[src/rtl/traffic_pkg.sv]
// Shared types and lamp decoding for the N-phase traffic sequencer.
package traffic_pkg;

  typedef enum logic [1:0] {
    S_ALL_RED = 2'd0,
    S_GREEN   = 2'd1,
    S_YELLOW  = 2'd2
  } state_t;

  localparam logic [1:0] LIGHT_GREEN  = 2'b10;
  localparam logic [1:0] LIGHT_YELLOW = 2'b01;
  localparam logic [1:0] LIGHT_RED    = 2'b00;

  // Only the active phase ever shows a non-red lamp.
  function automatic logic [1:0] lamp_code(input state_t st, input logic [3:0] active,
                                           input logic [3:0] idx);
    logic [1:0] code;
    code = LIGHT_RED;
    if (active == idx) begin
      case (st)
        S_GREEN:  code = LIGHT_GREEN;
        S_YELLOW: code = LIGHT_YELLOW;
        default:  code = LIGHT_RED;
      endcase
    end
    return code;
  endfunction

endpackage

[src/rtl/rr_phase_picker.sv]
// Combinational round-robin search: first set request at rr, rr+1, ... wrapping.
module rr_phase_picker #(
  parameter int NUM_PHASES = 5,
  localparam int PW = $clog2(NUM_PHASES)
) (
  input  logic [NUM_PHASES-1:0] req,
  input  logic [PW-1:0]         rr,
  output logic [PW-1:0]         grant,
  output logic                  any_req
);

  always_comb begin
    int   idx;
    logic found;
    grant = '0;
    found = 1'b0;
    idx   = 0;
    for (int k = 0; k < NUM_PHASES; k++) begin
      idx = int'(rr) + k;
      if (idx >= NUM_PHASES) idx = idx - NUM_PHASES;
      if (!found && req[PW'(idx)]) begin
        found = 1'b1;
        grant = PW'(idx);
      end
    end
    any_req = |req;
  end

endmodule

[src/rtl/traffic_phase_sequencer.sv]
// N-phase traffic sequencer: all-red / green / yellow cycle with round-robin
// fairness between competing phases and an emergency preempt path.
module traffic_phase_sequencer
  import traffic_pkg::*;
#(
  parameter int NUM_PHASES  = 5,
  parameter int MIN_GREEN   = 5,
  parameter int MAX_GREEN   = 10,
  parameter int YELLOW_CYC  = 2,
  parameter int ALL_RED_CYC = 1,
  localparam int PW = $clog2(NUM_PHASES)
) (
  input  logic                    clk,
  input  logic                    reset,
  input  logic [NUM_PHASES-1:0]   sensor,
  input  logic                    preempt,
  input  logic [PW-1:0]           preempt_phase,
  output logic [2*NUM_PHASES-1:0] lights,
  output logic [PW-1:0]           active_phase,
  output logic                    phase_busy
);

  localparam int TMAX = (YELLOW_CYC > ALL_RED_CYC) ? YELLOW_CYC : ALL_RED_CYC;
  localparam int TW   = (TMAX > 1) ? $clog2(TMAX + 1) : 1;
  localparam int GW   = $clog2(MAX_GREEN + 1);

  localparam logic [TW-1:0] Y_LOAD  = TW'(YELLOW_CYC - 1);
  localparam logic [TW-1:0] AR_LOAD = TW'(ALL_RED_CYC - 1);
  localparam logic [GW-1:0] G_MIN   = GW'(MIN_GREEN);
  localparam logic [GW-1:0] G_MAX   = GW'(MAX_GREEN);

  state_t                  state, state_nxt;
  logic [TW-1:0]           tmr, tmr_nxt;
  logic [GW-1:0]           gtime, gtime_nxt, gtime_inc;
  logic [PW-1:0]           rr, rr_nxt;
  logic [PW-1:0]           active, active_nxt, p_next;
  logic [PW-1:0]           grant;
  logic                    any_req;
  logic                    pre_valid, pre_hold, pre_cut;
  logic                    own_req, other_req;
  logic [NUM_PHASES-1:0]   own_mask;

  rr_phase_picker #(.NUM_PHASES(NUM_PHASES)) u_picker (
    .req     (sensor),
    .rr      (rr),
    .grant   (grant),
    .any_req (any_req)
  );

  // An out-of-range target is treated exactly like no preempt at all.
  assign pre_valid = preempt && (int'(preempt_phase) < NUM_PHASES);
  assign pre_hold  = pre_valid && (preempt_phase == active);
  assign pre_cut   = pre_valid && (preempt_phase != active);

  assign own_mask  = NUM_PHASES'(1) << active;
  assign own_req   = |(sensor & own_mask);
  assign other_req = |(sensor & ~own_mask);

  assign p_next    = (int'(active) == NUM_PHASES - 1) ? '0 : active + PW'(1);
  assign gtime_inc = (gtime >= G_MAX) ? gtime : gtime + GW'(1);

  always_ff @(posedge clk or posedge reset) begin
    if (reset) begin
      state  <= S_ALL_RED;
      tmr    <= AR_LOAD;
      gtime  <= '0;
      rr     <= '0;
      active <= '0;
    end else begin
      state  <= state_nxt;
      tmr    <= tmr_nxt;
      gtime  <= gtime_nxt;
      rr     <= rr_nxt;
      active <= active_nxt;
    end
  end

  always_comb begin
    state_nxt  = state;
    tmr_nxt    = tmr;
    gtime_nxt  = gtime;
    rr_nxt     = rr;
    active_nxt = active;
    case (state)
      S_ALL_RED: begin
        if (tmr != '0) begin
          tmr_nxt = tmr - TW'(1);
        end else if (pre_valid) begin
          state_nxt  = S_GREEN;
          active_nxt = preempt_phase;
          gtime_nxt  = GW'(1);
        end else if (any_req) begin
          state_nxt  = S_GREEN;
          active_nxt = grant;
          gtime_nxt  = GW'(1);
        end
      end
      S_GREEN: begin
        if (pre_cut) begin
          // Emergency cut: fairness pointer is left where it was.
          state_nxt = S_YELLOW;
          tmr_nxt   = Y_LOAD;
        end else if (pre_hold) begin
          gtime_nxt = gtime_inc;
        end else if ((gtime >= G_MIN && !own_req) || (gtime >= G_MAX && other_req)) begin
          state_nxt = S_YELLOW;
          tmr_nxt   = Y_LOAD;
          rr_nxt    = p_next;
        end else begin
          gtime_nxt = gtime_inc;
        end
      end
      S_YELLOW: begin
        if (tmr != '0) begin
          tmr_nxt = tmr - TW'(1);
        end else begin
          state_nxt = S_ALL_RED;
          tmr_nxt   = AR_LOAD;
        end
      end
      default: begin
        state_nxt = S_ALL_RED;
        tmr_nxt   = AR_LOAD;
      end
    endcase
  end

  for (genvar i = 0; i < NUM_PHASES; i++) begin : g_lamp
    assign lights[2*i +: 2] = lamp_code(state, 4'(active), 4'(i));
  end

  assign active_phase = active;
  assign phase_busy   = (state == S_GREEN) || (state == S_YELLOW);

endmodule
[config.mk]
export PLATFORM = asap7
export DESIGN_NAME = traffic_phase_sequencer
export DESIGN_NICKNAME = d
export VERILOG_FILES = /design/src/rtl/traffic_pkg.sv /design/src/rtl/rr_phase_picker.sv /design/src/rtl/traffic_phase_sequencer.sv
export SDC_FILE = /design/constraint.sdc
export NUM_CORES = 1
export LEC_CHECK = 0
export BUFFER_PORTS_ARGS = -buffer_cell BUFx2_ASAP7_75t_R
export CORE_AREA = 1 1 8.2 8.4
export CORNER = TC
export CTS_BUF_LIST = BUFx4_ASAP7_75t_R BUFx8_ASAP7_75t_R
export CTS_CLUSTER_SIZE = 12
export DETAILED_ROUTE_END_ITERATION = 12
export DIE_AREA = 0 0 9.2 9.4
export PLACE_DENSITY = 0.79
export SLEW_MARGIN = 20
export SYNTH_ARGS = -nofsm -noshare
export SYNTH_HDL_FRONTEND = slang
export SYNTH_SLANG_ARGS = --single-unit
[constraint.sdc]
# times in ps, capacitances in fF
create_clock -name clk -period 415 [get_ports clk]
set_input_delay 124.5 -clock clk [delete_from_list [all_inputs] [get_ports clk]]
set_output_delay 124.5 -clock clk [all_outputs]
set_load 2 [all_outputs]
### After elaboration in Yosys (flattened, before gate mapping)

Cells that the tools add are included.

| word-level totals | value |
|---|---|
| register bits after elaboration | 14 |
| output and inout port bits | 14 |
| word-level logic and storage cells | 143 |

| operators by class | value |
|---|---|
| $add $sub $neg | 12 |
| magnitude comparators | 13 |
| equal/unequal tests | 17 |
| shift-type cells | 1 |
| muxes and demuxes | 60 |
| bitwise operators | 6 |
| reductions and logical operators | 29 |

Operators with widths:

| kind | count |
|---|---|
| $mux 3 | 13 |
| $mux 2 | 17 |
| $mux 4 | 7 |
| $lt 3x5->1 const B | 5 |
| $ge 4x3->1 const B | 5 |
| $bmux 1 s3 | 5 |
| $reduce_or 5->1 | 3 |
| $sub 3x3->3 const B | 5 |
| $mux 1 | 14 |
| $ne 3x3->1 const B | 4 |
| $pmux 2 s3 | 2 |
| $and 5x5->5 | 2 |
| $reduce_and 5->1 | 2 |
| $logic_and 1x1->1 | 9 |
| $add 3x2->4 const B | 2 |
| $ne 2x2->1 const B | 4 |
| $pmux 4 s2 | 1 |
| $eq 3x2->1 const B | 2 |
| $eq 3x3->1 const B | 2 |
| $reduce_and 3->1 | 2 |
| $reduce_bool 2->1 | 3 |
| $logic_not 1->1 | 5 |
| $not 5->5 | 1 |
| $shl 1x3->5 const A | 1 |
| 19 further kinds | 22 |

### Depth between registers and ports, before layout

Gate-level depths: netlist (run 1).

| depth | value |
|---|---|
| depth after elaboration | 20 |
| mapped depth | 10 |
| gate-level depth less buffers | 8 |

### By module

A second synthesis (run 1) with hierarchy kept.

| second synthesis, totals | value |
|---|---|
| cell total of the unflattened synthesis | 239 |
| area total of the unflattened synthesis | 28.621 um2 |

By module, submodules not included:

| module | instances | cells each | area an instance (um2) | seq. area each (um2) |
|---|---|---|---|---|
| traffic_phase_sequencer | 1 | 136 | 17.554 | 5.307 |
| rr_phase_picker | 1 | 103 | 11.066 | 0.000 |

### Worst setup path before layout (run 1)

No wires, ideal clock.

| timing path | value |
|---|---|
| path kind | input port to flip-flop |
| from | input sensor[2] |
| to | register active[1], in the netlist active_phase[1] |
| library setup time | 27.6 ps |
| arrival | 381.2 ps |
| data required time | 387.4 ps |
| path slack | 6.2 ps |
| stages | 8 |
| cells stage by stage | BUFx6f -> OR4x1 -> OA211x2 -> AO32x2 -> OR2x2 -> OR4x1 -> OA221x2 -> OAI22x1 |

| on the way | value |
|---|---|
| word-level cells in the longest chain between the ends | 18 |
| elaborated cells on any way between the ends | 37 |
| classes of those cells | mux: 26; reduce/logical: 11 |

RTL lines:

| element | line | source |
|---|---|---|
| start, declared | traffic_phase_sequencer.sv:15 | `input logic [NUM_PHASES-1:0] sensor,` |
| $bmux 1 s3 | rr_phase_picker.sv:21 | `if (!found && req[PW'(idx)]) begin` |
| $mux 1 (not written as such) (2 in series) | rr_phase_picker.sv:21 |  |
| $mux 1 | rr_phase_picker.sv:21 |  |
| $logic_not 1->1 | rr_phase_picker.sv:21 |  |
| $logic_and 1x1->1 | rr_phase_picker.sv:21 |  |
| $mux 1 | rr_phase_picker.sv:21 |  |
| $logic_not 1->1 | rr_phase_picker.sv:21 |  |
| $logic_and 1x1->1 | rr_phase_picker.sv:21 |  |
| $mux 1 | rr_phase_picker.sv:21 |  |
| $logic_not 1->1 | rr_phase_picker.sv:21 |  |
| $logic_and 1x1->1 | rr_phase_picker.sv:21 |  |
| $mux 1 | rr_phase_picker.sv:21 |  |
| $logic_not 1->1 | rr_phase_picker.sv:21 |  |
| $logic_and 1x1->1 | rr_phase_picker.sv:21 |  |
| $mux 3 | rr_phase_picker.sv:21 |  |
| $mux 3 | traffic_phase_sequencer.sv:92 | `end else if (any_req) begin` |
| $mux 3 | traffic_phase_sequencer.sv:88 | `end else if (pre_valid) begin` |
| end signal, assigned | traffic_phase_sequencer.sv:74 | `active <= active_nxt;` |
| end, declared | traffic_phase_sequencer.sv:36 | `logic [PW-1:0] active, active_nxt, p_next;` |

Several ways; a longest one is shown, not always the timed one. The select of a mux whose other input is x is not followed.
A chain may end at the register's enable or synchronous reset.

### Worst setup path in the final report (run 1)

| timing path | value |
|---|---|
| from | register active[0], in the netlist active_phase[0] |
| to | output lights[3] |

| on the way | value |
|---|---|
| word-level cells in the longest chain between the ends | 2 |

RTL lines:

| element | line | source |
|---|---|---|
| $eq 3x1->1 | traffic_pkg.sv:19 | `if (active == idx) begin` |
| $mux 2 | traffic_pkg.sv:19 |  |
| end, declared | traffic_phase_sequencer.sv:18 | `output logic [2*NUM_PHASES-1:0] lights,` |

Every way passes these cells.

==> results summary, run 1 <==
The run finished with clean final reports. The worst setup path is launched from a flop. The die width is 9.200 um. The final period demand of the worst path is approximately 380 ps. The HPWL reported at the end of detailed placement is between 400 and 500 um. Between clock sinks in the finished design, the worst skew comes to 2.030 ps. The number of buffer cells added on primary ports is 24. The number of vias per cell came out at just over 7. For this run, the number of Yosys warnings is 1.

The hold buffer count at CTS is 0. Setup repair after global routing left no endpoint under its margin. The combined area of all synthesized cells came out at 27.67 um2. The required time at the worst-slack endpoint is approximately 290 ps.

The slowest stage of the critical path is the DFFASRHQNx1 cell. The count of instances resized after the clock tree is built came out at 0. Entering global routing, the biggest net connects 25 pins.

The leakage power total came out at about 22 nW. After floorplanning, the core was sized to cover ~52 um2. The number of register bits inferred by synthesis is 14. The power per cell area came out at approximately 17000 nW/um2. The layout-stage area growth over the synthesis result is 12.43%.

The hold violation total from the final report came out at 0. In this run the count of I/O pins placed on the die edge is 25. By startpoint and endpoint, the worst setup path is classified as reg -> out. The vias after detailed routing is about 2300. The final worst slack is about 32 ps. The maximum cell stage delay along the critical path came out at 97 ps.

The height of the chip came out at ~9.4 um. The final layout contains routed wiring with a total length of between 500 and 600 um. The final number of max-transition violations came out at 0. The initial cell density of the core came out at a little over half. TritonCTS built the clock tree. The mean routed wirelength per cell came out at 1.832 um. The number of rows in the core area came out at 27.

The count of unique library cells instantiated by Yosys is 46. After clock tree synthesis, the clock-pin slew on the worst setup and hold paths is about 18 ps. CTS placed an instance of BUFx4 at the clock tree root. The register area share after synthesis is about a fifth.

In the final layout, the share of cells above drive strength 1 is 41.04%. In this run the tightest slew margin relative to its limit is around 61%. The library cell used most frequently in the layout, excluding fill and tap cells, is BUFx2.

The length of the first detailed-routing pass in iterations is 4. The number of placed instances, taps included came out at approximately 320. The final-report setup violation count is 0. Walking the worst path, the cells encountered are INVx1 > AND3x1 > AND2x2 > BUFx2. In this run the worst setup path begins at active_phase[0]$_DFFE_PP0P_.

The number of H-tree levels came out at 1. By area, the combinational part of the netlist is dominated by compound AO/OA/AOI/OAI gates. The post-detailed-route count of antenna-violating nets is 0. For this run, design rule violations remaining after detail routing come to 0. The number of DRC markers after the initial detailed-route iteration is 26. The number of setup buffers added after CTS is 0. The fmax came out at ~2600 MHz. The final weighted congestion of routability-driven global placement is about 0.54.

In this run the worst path has a maximum fanout of 11. Of the available clock period, the critical path in the final layout requires between 90% and 100%. The max-cap violation count is 0. STA classifies the critical path endpoint as a primary output. Across the VDD grid, the largest voltage drop is ~3000 uV.

Leaving out fill and tap cells, the most frequent cells in the layout are 24 x BUFx2, 19 x INVx1, 19 x AO21x1. Buffers inserted during clock tree synthesis total 3. The complex-gate fraction of the synthesized area came out at 32.77%. The number of antenna repair diodes came out at 0.

Data arrives at the worst endpoint at between 200 and 300 ps. At the later pin of the worst-skew pair, clock insertion delay measures 49 ps. The leftover overflow at the end of global routing came out at 0. The number of instances on the worst hold path is 1. The worst hold path begins at tmr[1]$_DFFE_PP0P_.

The worst-margin pin slew is around 130 ps. The final non-filler cell total came out at between 300 and 400. The synthesized netlist devotes 0.9484% of its cell area to adder and majority cells. The post-placement worst setup slack is roughly 4.5 ps. The final net count is around 280. For this run, the leading register cell type out of synthesis is DFFASRHQNx1.

The reg-to-reg critical path startpoint is rr[0]$_DFFE_PP0P_. In the final timing run, aggregate negative setup slack is 0 ps. The post-synthesis async set-or-reset flop share is 100.0%.

The longest clock path from root to sink contains 2 buffers. Of the total synthesized cell area, the portion taken by AND, OR, NAND and NOR gates is a little under a third. The total global-route track usage came out at 8.541%.

At the end of the flow the core is filled with cells to between 50% and 60%. The post-synthesis cell count came out at around 230. The number of sinks handled by clock tree synthesis came out at 14.

The via count of the first global-routing pass is between 2000 and 2500. The tightest min-delay check is of the reg -> reg type. The cell count of the worst reg-to-reg path came out at 8.

The xor and xnor fraction of the mapped netlist area is around 3.5%. The post-synthesis average cell area came out at about 0.12 um2. The full die area came out at around 86 um2. The global-route wire length before repair is roughly 970 um.
-- through the flow --
stage,area [um2],hold slack [ps],total power [mW]
2_1_floorplan,28.24,58.91,0.4681
3_3_place_gp,30.81,63.98,0.5020
3_5_place_dp,30.81,64.49,0.5053
4_1_cts,31.11,64.09,0.5319
5_1_grt,31.11,65.83,0.5539
6_report,31.11,64.02,0.5337
-- critical path: cells and delay by family (launching register included) --
kind / cells / cell delay, ps
DFF: 1 / 97
and+or+nand+nor: 2 / 59
buffers and inverters: 2 / 51
-- kinds of logic (layout without fill, tap and decap cells) --
| family | count (synthesis) | after routing |
|---|---|---|
| other | 1 | 14 |
| DFF | 14 | 14 |
| xor gates and xnor gates | 6 | 6 |
| and+or+nand+nor | 93 | 93 |
| AOI/OAI and AO/OA | 75 | 75 |
| buffers and inverters | 42 | 64 |
| adders and majority gates | 2 | 2 |
-- cells in the mapped netlist, types with 6 or more instances --
cell type / instances / share of area, %
AND2x2: 18 / 5.7
AND3x1: 15 / 4.7
AO21x1: 19 / 6.0
AOI21x1: 6 / 2.5
BUFx6f: 8 / 4.2
DFFASRHQNx1: 14 / 19
INVx1: 19 / 3.0
NAND2x1: 18 / 5.7
NOR2x1: 8 / 2.5
OA211x2: 7 / 3.0
OA21x2: 12 / 4.4
OR3x1: 12 / 3.8
-- final timing paths --
check	end	slack [ps]
setup / recovery	lights[3]	32
min in group asynchronous	state[0]$_DFFE_PP0P_	102
max in group asynchronous	active_phase[1]$_DFFE_PP0P_	289
setup reg to reg	active_phase[1]$_DFFE_PP0P_	33
hold reg to reg	tmr[1]$_DFFE_PP0P_	64
hold / removal	tmr[1]$_DFFE_PP0P_	64
-- power breakdown --
group	leakage [nW]	total (mW)	switching (mW)	internal, mW
Sequential	2.32	0.0895	0.0290	0.0605
Clock	0.358	0.0256	0.0125	0.0131
Combinational	19.8	0.419	0.218	0.201
Total	22.5	0.534	0.259	0.274
-- layout make-up --
class	instances	area (um2)
Sequential cell	14	5.307
Fill cell	289	20.85
Tap cell	54	1.575
Multi-Input combinational cell	176	19.07
Timing Repair Buffer	37	3.120
Inverter	24	1.123
Clock buffer	3	0.3062
Tie cell	14	0.6124
-- routing by layer --
metal	GRT usage, %	wire (um)	share of wire [%]	vias to the layer above
M2	17.82	196	33	1249
M1	-	-	-	893
M3	19.16	318	54	158
M4	1.723	59	10	19
M6	0	0	0	0
M5	2.240	16	2.7	0
M7	0	0	0	-
-- flip-flops by register name (all words and copies together) (netlist names) --
signal,count
gtime,4
active_phase,3
tmr,2
state,2
rr,3
No activity file was read; power rests on OpenSTA's default activity.
==> run 2, diff against run 1 <==
ABC_CLOCK_PERIOD_IN_PS = 415   (was default)
CORE_AREA = 1 1 8.4 8.6   (was 1 1 8.2 8.4)
DIE_AREA = 0 0 9.4 9.6   (was 0 0 9.2 9.4)
PLACE_DENSITY = 0.78   (was 0.79)
SLEW_MARGIN = 10   (was 20)
SYNTH_HIERARCHICAL = 1   (was default)
SYNTH_MINIMUM_KEEP_SIZE = 0   (was default)
==> results summary, run 2 <==
The arrival time of the worst setup path is approximately 440 ps. CTS built an H-tree with a depth of 1. The largest net degree at the start of global routing came out at 15. The hold violation total from the final report came to 0. For this configuration, the core starts out at a cell density of between 50% and 60%.

The mean routed wirelength per cell is around 1.7 um. The number of buffers on the longest clock path came out at 2. The switching power total came out at 267.1 uW. The post-synthesis cell count came out at ~240. The required time at the worst-slack endpoint is 449 ps.

The TritonCTS clock tree is built. The number of DRC markers after the initial detailed-route iteration came out at 55. The count of buffers added by post-CTS timing repair for setup is 0. The count of unique library cells instantiated by Yosys is 48. Cells fill 63.51% of the core in the end. CTS placed an instance of BUFx4 at the clock tree root. The vias after detailed routing is around 2400. The insertion delay to the later sink of the worst-skew pair is between 40 and 50 ps. The first TritonRoute pass finished after 4 iterations. The clock-pin slew of the registers on the worst-case setup and hold paths is roughly 19 ps.

The count of cells in the finished layout, fillers not included, comes to 350. The max-cap violation count came out at 0. After the last flow step, the layout net total stands at 308. The leftover overflow at the end of global routing came out at 0.

The register area share after synthesis came out at ~19%. The critical path is of the reg -> reg type. The worst voltage drop across the vdd grid came out at about 3400 uV.

The count of instances resized after the clock tree is built is 0. The number of vias per cell is 6.889. The final routed wirelength across all metal layers came out at slightly below 600 um. The layout-stage area growth over the synthesis result is 18.80%.

The portion of total power attributed to sequential cells is around 15%. The die covers roughly 90 um2. The flow ran to the end, and the final reports show no timing, DRC or antenna violations. The number of warnings printed during yosys synthesis came out at 33.

The smallest clock period supported by the final layout is computed as about 400 ps. The combinational share of power is approximately four fifths. The final weighted congestion of routability-driven global placement is 0.5633. The final period utilization is approximately 97%. The layout cell share with drive strength beyond 1 is between 40% and 50%. The power per cell area came out at 17070 nW/um2.

The number of buffer cells added on primary ports came out at 24. Setup repair after global routing left no endpoint under its margin. The final worst slack is 11.54 ps.

The final-report setup violation count is 0. The most common cell in the synthesized netlist is AND2x2. After synthesis, the cell types taking the most area are DFFASRHQNx1 19%, AND2x2 7.0%, AND3x1 6.4%, AO21x1 5.2%, OA21x2 5.0%. The share of the synthesized area in the top cell type is between 10% and 20%.

The final number of max-transition violations came out at 0. The number of remaining DRC errors came out at 0. The library cell with the largest summed area after synthesis is DFFASRHQNx1. The number of I/O pins is 25.

Leaving out fill and tap cells, the most frequent cells in the layout are 27 x BUFx3, 24 x BUFx2, 23 x AND2x2. Buffers inserted during clock tree synthesis total 3. STA classifies the critical path endpoint as a flop. The number of placed instances, taps included is between 300 and 400. The height of the chip is 9.600 um. The die width came out at around 9.4 um. The share of total power consumed by net switching is 46.03%. The post-placement worst setup slack came out at -11.25 ps. Ranked by instance count, the synthesized netlist is headed by 23 x AND2x2, 21 x AND3x1, 17 x AO21x1.

Overall power consumption after layout is estimated at about 580 uW. The fmax is 2479 MHz. The relative slew slack came out at between 50% and 60%. In the synthesized netlist the dominant register cell turns out to be DFFASRHQNx1. The path class of the tightest hold or removal check is reg -> reg. The post-synthesis async set-or-reset flop share is between 90% and 100%. At the pin with the least slew margin, the transition time is between 100 and 150 ps. The slowest cell on the critical path is DFFASRHQNx1.

The number of hold buffers added after CTS was 0. The floorplan has 27 rows. The via count of the first global-routing pass is around 2200. In this run the static leakage power is about 27 nW. The flip-flop count of the largest register, all copies and words added came out at 4. Global routing used roughly 8.2% of the available tracks. The internal power consumption came out at 313.2 uW.

The combined area of all synthesized cells came out at roughly 29 um2. The post-route clock skew came out at ~2 ps. The global-route wire length before repair came out at roughly 980 um. In this run the worst path has a maximum fanout of 10.

Clock tree synthesis found a total of 14 sinks. The HPWL reported at the end of detailed placement came out at 474.1 um. The maximum cell stage delay along the critical path came out at about 57 ps. The relative contribution of the clock network to total power is 6.0%.

Once detail routing completed, the nets flagged for antenna violations numbered 0. The area of the placeable core came out at approximately 54 um2. The post-synthesis average cell area is approximately 0.12 um2.

The number of antenna repair diodes came out at 0. The number of register bits inferred by synthesis came out at 14. Leaving out fill and tap cells, the most frequent cell in the layout is BUFx3. The top register by number of flip-flops is gtime. The kind of launch point of the worst setup path is a flop. Walking the worst path, the cells encountered are INVx1 > BUFx6f > NOR2x2 > AND3x1 > AO221x1 > OAI22x1 > AND4x2 > AO221x1 > OR3x2 > AO21x1 > OA21x2 > OA21x2.
## run 2: worst max-delay path: cells and delay by family (launching register included)
kind / cells / cell delay, ps
AO/OA/AOI/OAI: 6 / 151
buffers and inverters: 2 / 75
flip-flops: 1 / 57
AND/OR/NAND/NOR: 4 / 101
## run 2: final cells by class
class | count | area (um2)
tap | 54 | 1.575
sequential | 14 | 5.307
inverter | 21 | 1.108
clock buffer | 4 | 0.4811
multi-input combinational | 189 | 20.37
tie | 14 | 0.6124
timing repair buffer | 54 | 4.549
fill | 317 | 19.54
## run 2: through the flow
step	hold slack [ps]	setup TNS (ps)	instance area, um2
2_1_floorplan	56.03	0	29.19
3_3_place_gp	57.81	-14.90	33.50
3_5_place_dp	58.58	-24.35	33.50
4_1_cts	58.13	0	33.99
5_1_grt	62.40	0	34.00
6_report	61.01	0	34.00
## run 2: final timing paths
check                                   from                           to  slack, ps  cells past startpoint
min in group asynchronous              reset         gtime[3]$_DFFE_PP0P_        100                      2
max reg2reg                rr[2]$_DFFE_PP0P_  active_phase[2]$_DFFE_PP0P_         12                     12
max                        rr[2]$_DFFE_PP0P_  active_phase[2]$_DFFE_PP0P_         12                     12
max in group asynchronous              reset         state[0]$_DFFE_PP0P_        288                      2
min reg2reg                rr[1]$_DFFE_PP0P_            rr[1]$_DFFE_PP0P_         61                      1
min                        rr[1]$_DFFE_PP0P_            rr[1]$_DFFE_PP0P_         61                      1
## run 2: metal layers
metal  track usage [%]  vias up  wire [um]
M6                   0        0          0
M3               16.42      177        280
M2               20.08     1251        217
M1                   -      971          -
M4               2.327       12         84
M5              0.8277        0          6
M7                   0        -          0
## run 2: power by group through the flow
stage          clock, mW  sequential [mW]  combinational (mW)
6_report          0.0346           0.0870               0.459
3_5_place_dp           0           0.0880               0.455
5_1_grt           0.0359           0.0887               0.477
4_1_cts           0.0348           0.0869               0.457
2_1_floorplan          0           0.0788               0.408
3_3_place_gp           0           0.0875               0.452
## run 2: cells by family (layout without fill, tap and decap cells)
group / after synthesis / in the layout / synth area share [%]
and+or+nand+nor: 99 / 99 / 32.76
AOI/OAI and AO/OA: 83 / 83 / 34.59
buffers and inverters: 35 / 79 / 10.14
DFF: 14 / 14 / 18.54
xor gates and xnor gates: 6 / 6 / 3.362
adders and majority gates: 1 / 1 / 0.4585
other: 1 / 14 / 0.1528
==> run 3, diff against run 2 <==
RECOVER_POWER = 25   (was default)
SETUP_SLACK_MARGIN = 5.0   (was default)
SKIP_CTS_REPAIR_TIMING = 1   (was default)
==> results summary, run 3 (same netlist as run 2, synthesis figures left out) <==
The required time at the worst-slack endpoint is 460 ps. The worst hold slack after final layout came out at slightly above 60 ps. The tree is rooted in a BUFx4. The final core utilization is a little under two thirds. Among all stages on the critical path, the largest delay is contributed by DFFASRHQNx1.

The floorplan has 27 rows. The global-route wire length before repair came out at 980 um. The post-placement worst setup slack is -11.25 ps. The detail route stage leaves a number of antenna-violating nets equal to 0. The worst voltage drop across the vdd grid came out at about 3400 uV.

The endpoint of the worst-slack reg-to-reg timing path is active_phase[0]$_DFFE_PP0P_. The cell count of the worst reg-to-reg path came out at 12. The number of instances on the worst hold path is 1. The max-cap violation count is 0. The length of the first detailed-routing pass in iterations came out at 4. The design area came out at about 34 um2.

The initial cell density of the core is a little over half. The clock-pin slew of the registers on the worst-case setup and hold paths came out at about 19 ps. The final weighted congestion of routability-driven global placement came out at 0.5633. In the layout the commonest cells are 27 x BUFx3, 24 x BUFx2, 23 x AND2x2. The final routed wirelength across all metal layers came out at between 500 and 600 um.

STA classifies the critical path endpoint as a flop. The layout-stage area growth over the synthesis result is 18.85%. The post-route clock skew came out at 1.966 ps. The final period demand of the worst path came out at roughly 390 ps. In the final design database the tool counted slightly above 300 nets.

The worst hold path begins at rr[1]$_DFFE_PP0P_. The worst setup path is launched from a flop. The final worst slack is 22.30 ps. The die covers about 90 um2. The final number of max-transition violations came out at 0.

Entering global routing, the biggest net connects 15 pins. The insertion delay to the later sink of the worst-skew pair is around 50 ps. The number of vias per cell came out at around 6.9. The relative slew slack is about three fifths. The setup TNS after final layout came out at 0 ps. The leakage power total is 26.99 nW.

The critical-path maximum fanout is 8. The worst hold path terminates at rr[1]$_DFFE_PP0P_. The mean routed wirelength per cell is 1.683 um. The total global-route track usage came out at around 8%. The vias after detailed routing came out at 2411. The slack of the worst reg-to-reg path came out at approximately 22 ps. The layout cell share with drive strength beyond 1 came out at between 40 and 50%. The final non-filler cell total is 350. Input and output buffers added on the ports amount to 24.

Setup repair after global routing left no endpoint under its margin. The number of sinks handled by clock tree synthesis is 14. The arrival time of the worst setup path is roughly 440 ps. The die width is 9.400 um. The power per cell area is ~17000 nW/um2. In the routed design, unresolved DRC markers number 0. The worst-margin pin slew is 128.3 ps. The number of placed instances, taps included came out at between 300 and 400.

The flip-flop and latch area is about 5.3 um2. The critical path is of the reg -> reg type. The TritonCTS buffer count came out at 3. Counting flops per register, the top entry is gtime. The hold violation total from the final report came out at 0. The kind of path behind the tightest hold check is reg -> reg. The via count of the first global-routing pass is about 2200. The run finished with clean final reports. The final period utilization came out at 94.63%. Setup violations remaining at the end of the flow were counted as 0.

The HPWL reported at the end of detailed placement came out at 474.1 um. The number of H-tree levels came out at 1. The maximum cell stage delay along the critical path came out at between 50 and 60 ps. Counting along the longest clock path gives a buffer depth of 2. The number of DRC markers after the initial detailed-route iteration is 55. TritonCTS built the clock tree.

Traced cell by cell, the critical path runs through INVx1 > BUFx3 > BUFx3 > OAI21x1 > AO221x1 > OAI22x1 > BUFx3 > OA211x2 > AO211x2 > AO221x2 > AO32x1 > OA21x2. The final-layout fill cell count came out at 316. The flip-flop count of the largest register, all copies and words added came out at 4. 0 antenna diodes ended up in the layout. The area of the placeable core came out at between 50 and 60 um2.

The reg-to-reg critical path startpoint is rr[0]$_DFFE_PP0P_. The height of the chip is 9.600 um. The post-route total power came out at 580.7 uW. In this run the cell area measured after placement is between 30 and 40 um2. The library cell appearing most often on the critical path is BUFx3. In this run the count of I/O pins placed on the die edge is 25. The footprint of the multi-input gates is 20.37 um2. For this run, the top clock speed supported by timing is 2547 MHz. The total overflow left after global routing is 0. The most common cell after layout, fill and taps aside is BUFx3.
## run 3: changes by cell type in the layout (fill, tap and decap cells not counted)
| cell | delta |
|---|---|
| INVx2 | +1 |
| INVx1 | -1 |
## run 3: layout make-up
| type | count | area share, % |
|---|---|---|
| Clock buffer | 4 | 1.414 |
| Inverter | 21 | 3.300 |
| Multi-Input combinational cell | 189 | 59.88 |
| Sequential cell | 14 | 15.60 |
| Tap cell | 54 | 4.629 |
| Tie cell | 14 | 1.800 |
| Timing Repair Buffer | 54 | 13.37 |
## run 3: where the power goes
| group | switching (mW) | internal (mW) | total, mW |
|---|---|---|---|
| Combinational | 0.229 | 0.230 | 0.459 |
| Sequential | 0.0251 | 0.0622 | 0.0874 |
| Clock | 0.0136 | 0.0210 | 0.0346 |
| Total | 0.267 | 0.313 | 0.581 |
## run 3: worst max path at each step
stage	start	end	slack, ps	depth (start not counted)
floorplan	sensor[3]	active_phase[2]$_DFFE_PP0P_	14	10
CTS	rr[1]$_DFFE_PP0P_	active_phase[2]$_DFFE_PP0P_	8	11
global route	rr[0]$_DFFE_PP0P_	active_phase[2]$_DFFE_PP0P_	14	12
global placement	sensor[3]	active_phase[2]$_DFFE_PP0P_	-7	11
finish	rr[0]$_DFFE_PP0P_	active_phase[0]$_DFFE_PP0P_	22	12
detailed placement	sensor[3]	active_phase[2]$_DFFE_PP0P_	-11	12
## run 3: worst max-delay path, delay by kind of cell (launching register included)
| kind | cells | cell delay (ps) |
|---|---|---|
| DFF | 1 | 55 |
| buffers and inverters | 4 | 110 |
| AOI/OAI and AO/OA | 8 | 221 |
## run 3: routing by layer
layer	track usage, %	vias to the layer above	routed length (um)
M4	2.327	12	84
M1	-	971	-
M2	20.08	1251	217
M7	0	-	0
M6	0	0	0
M3	16.42	177	280
M5	0.8277	0	6
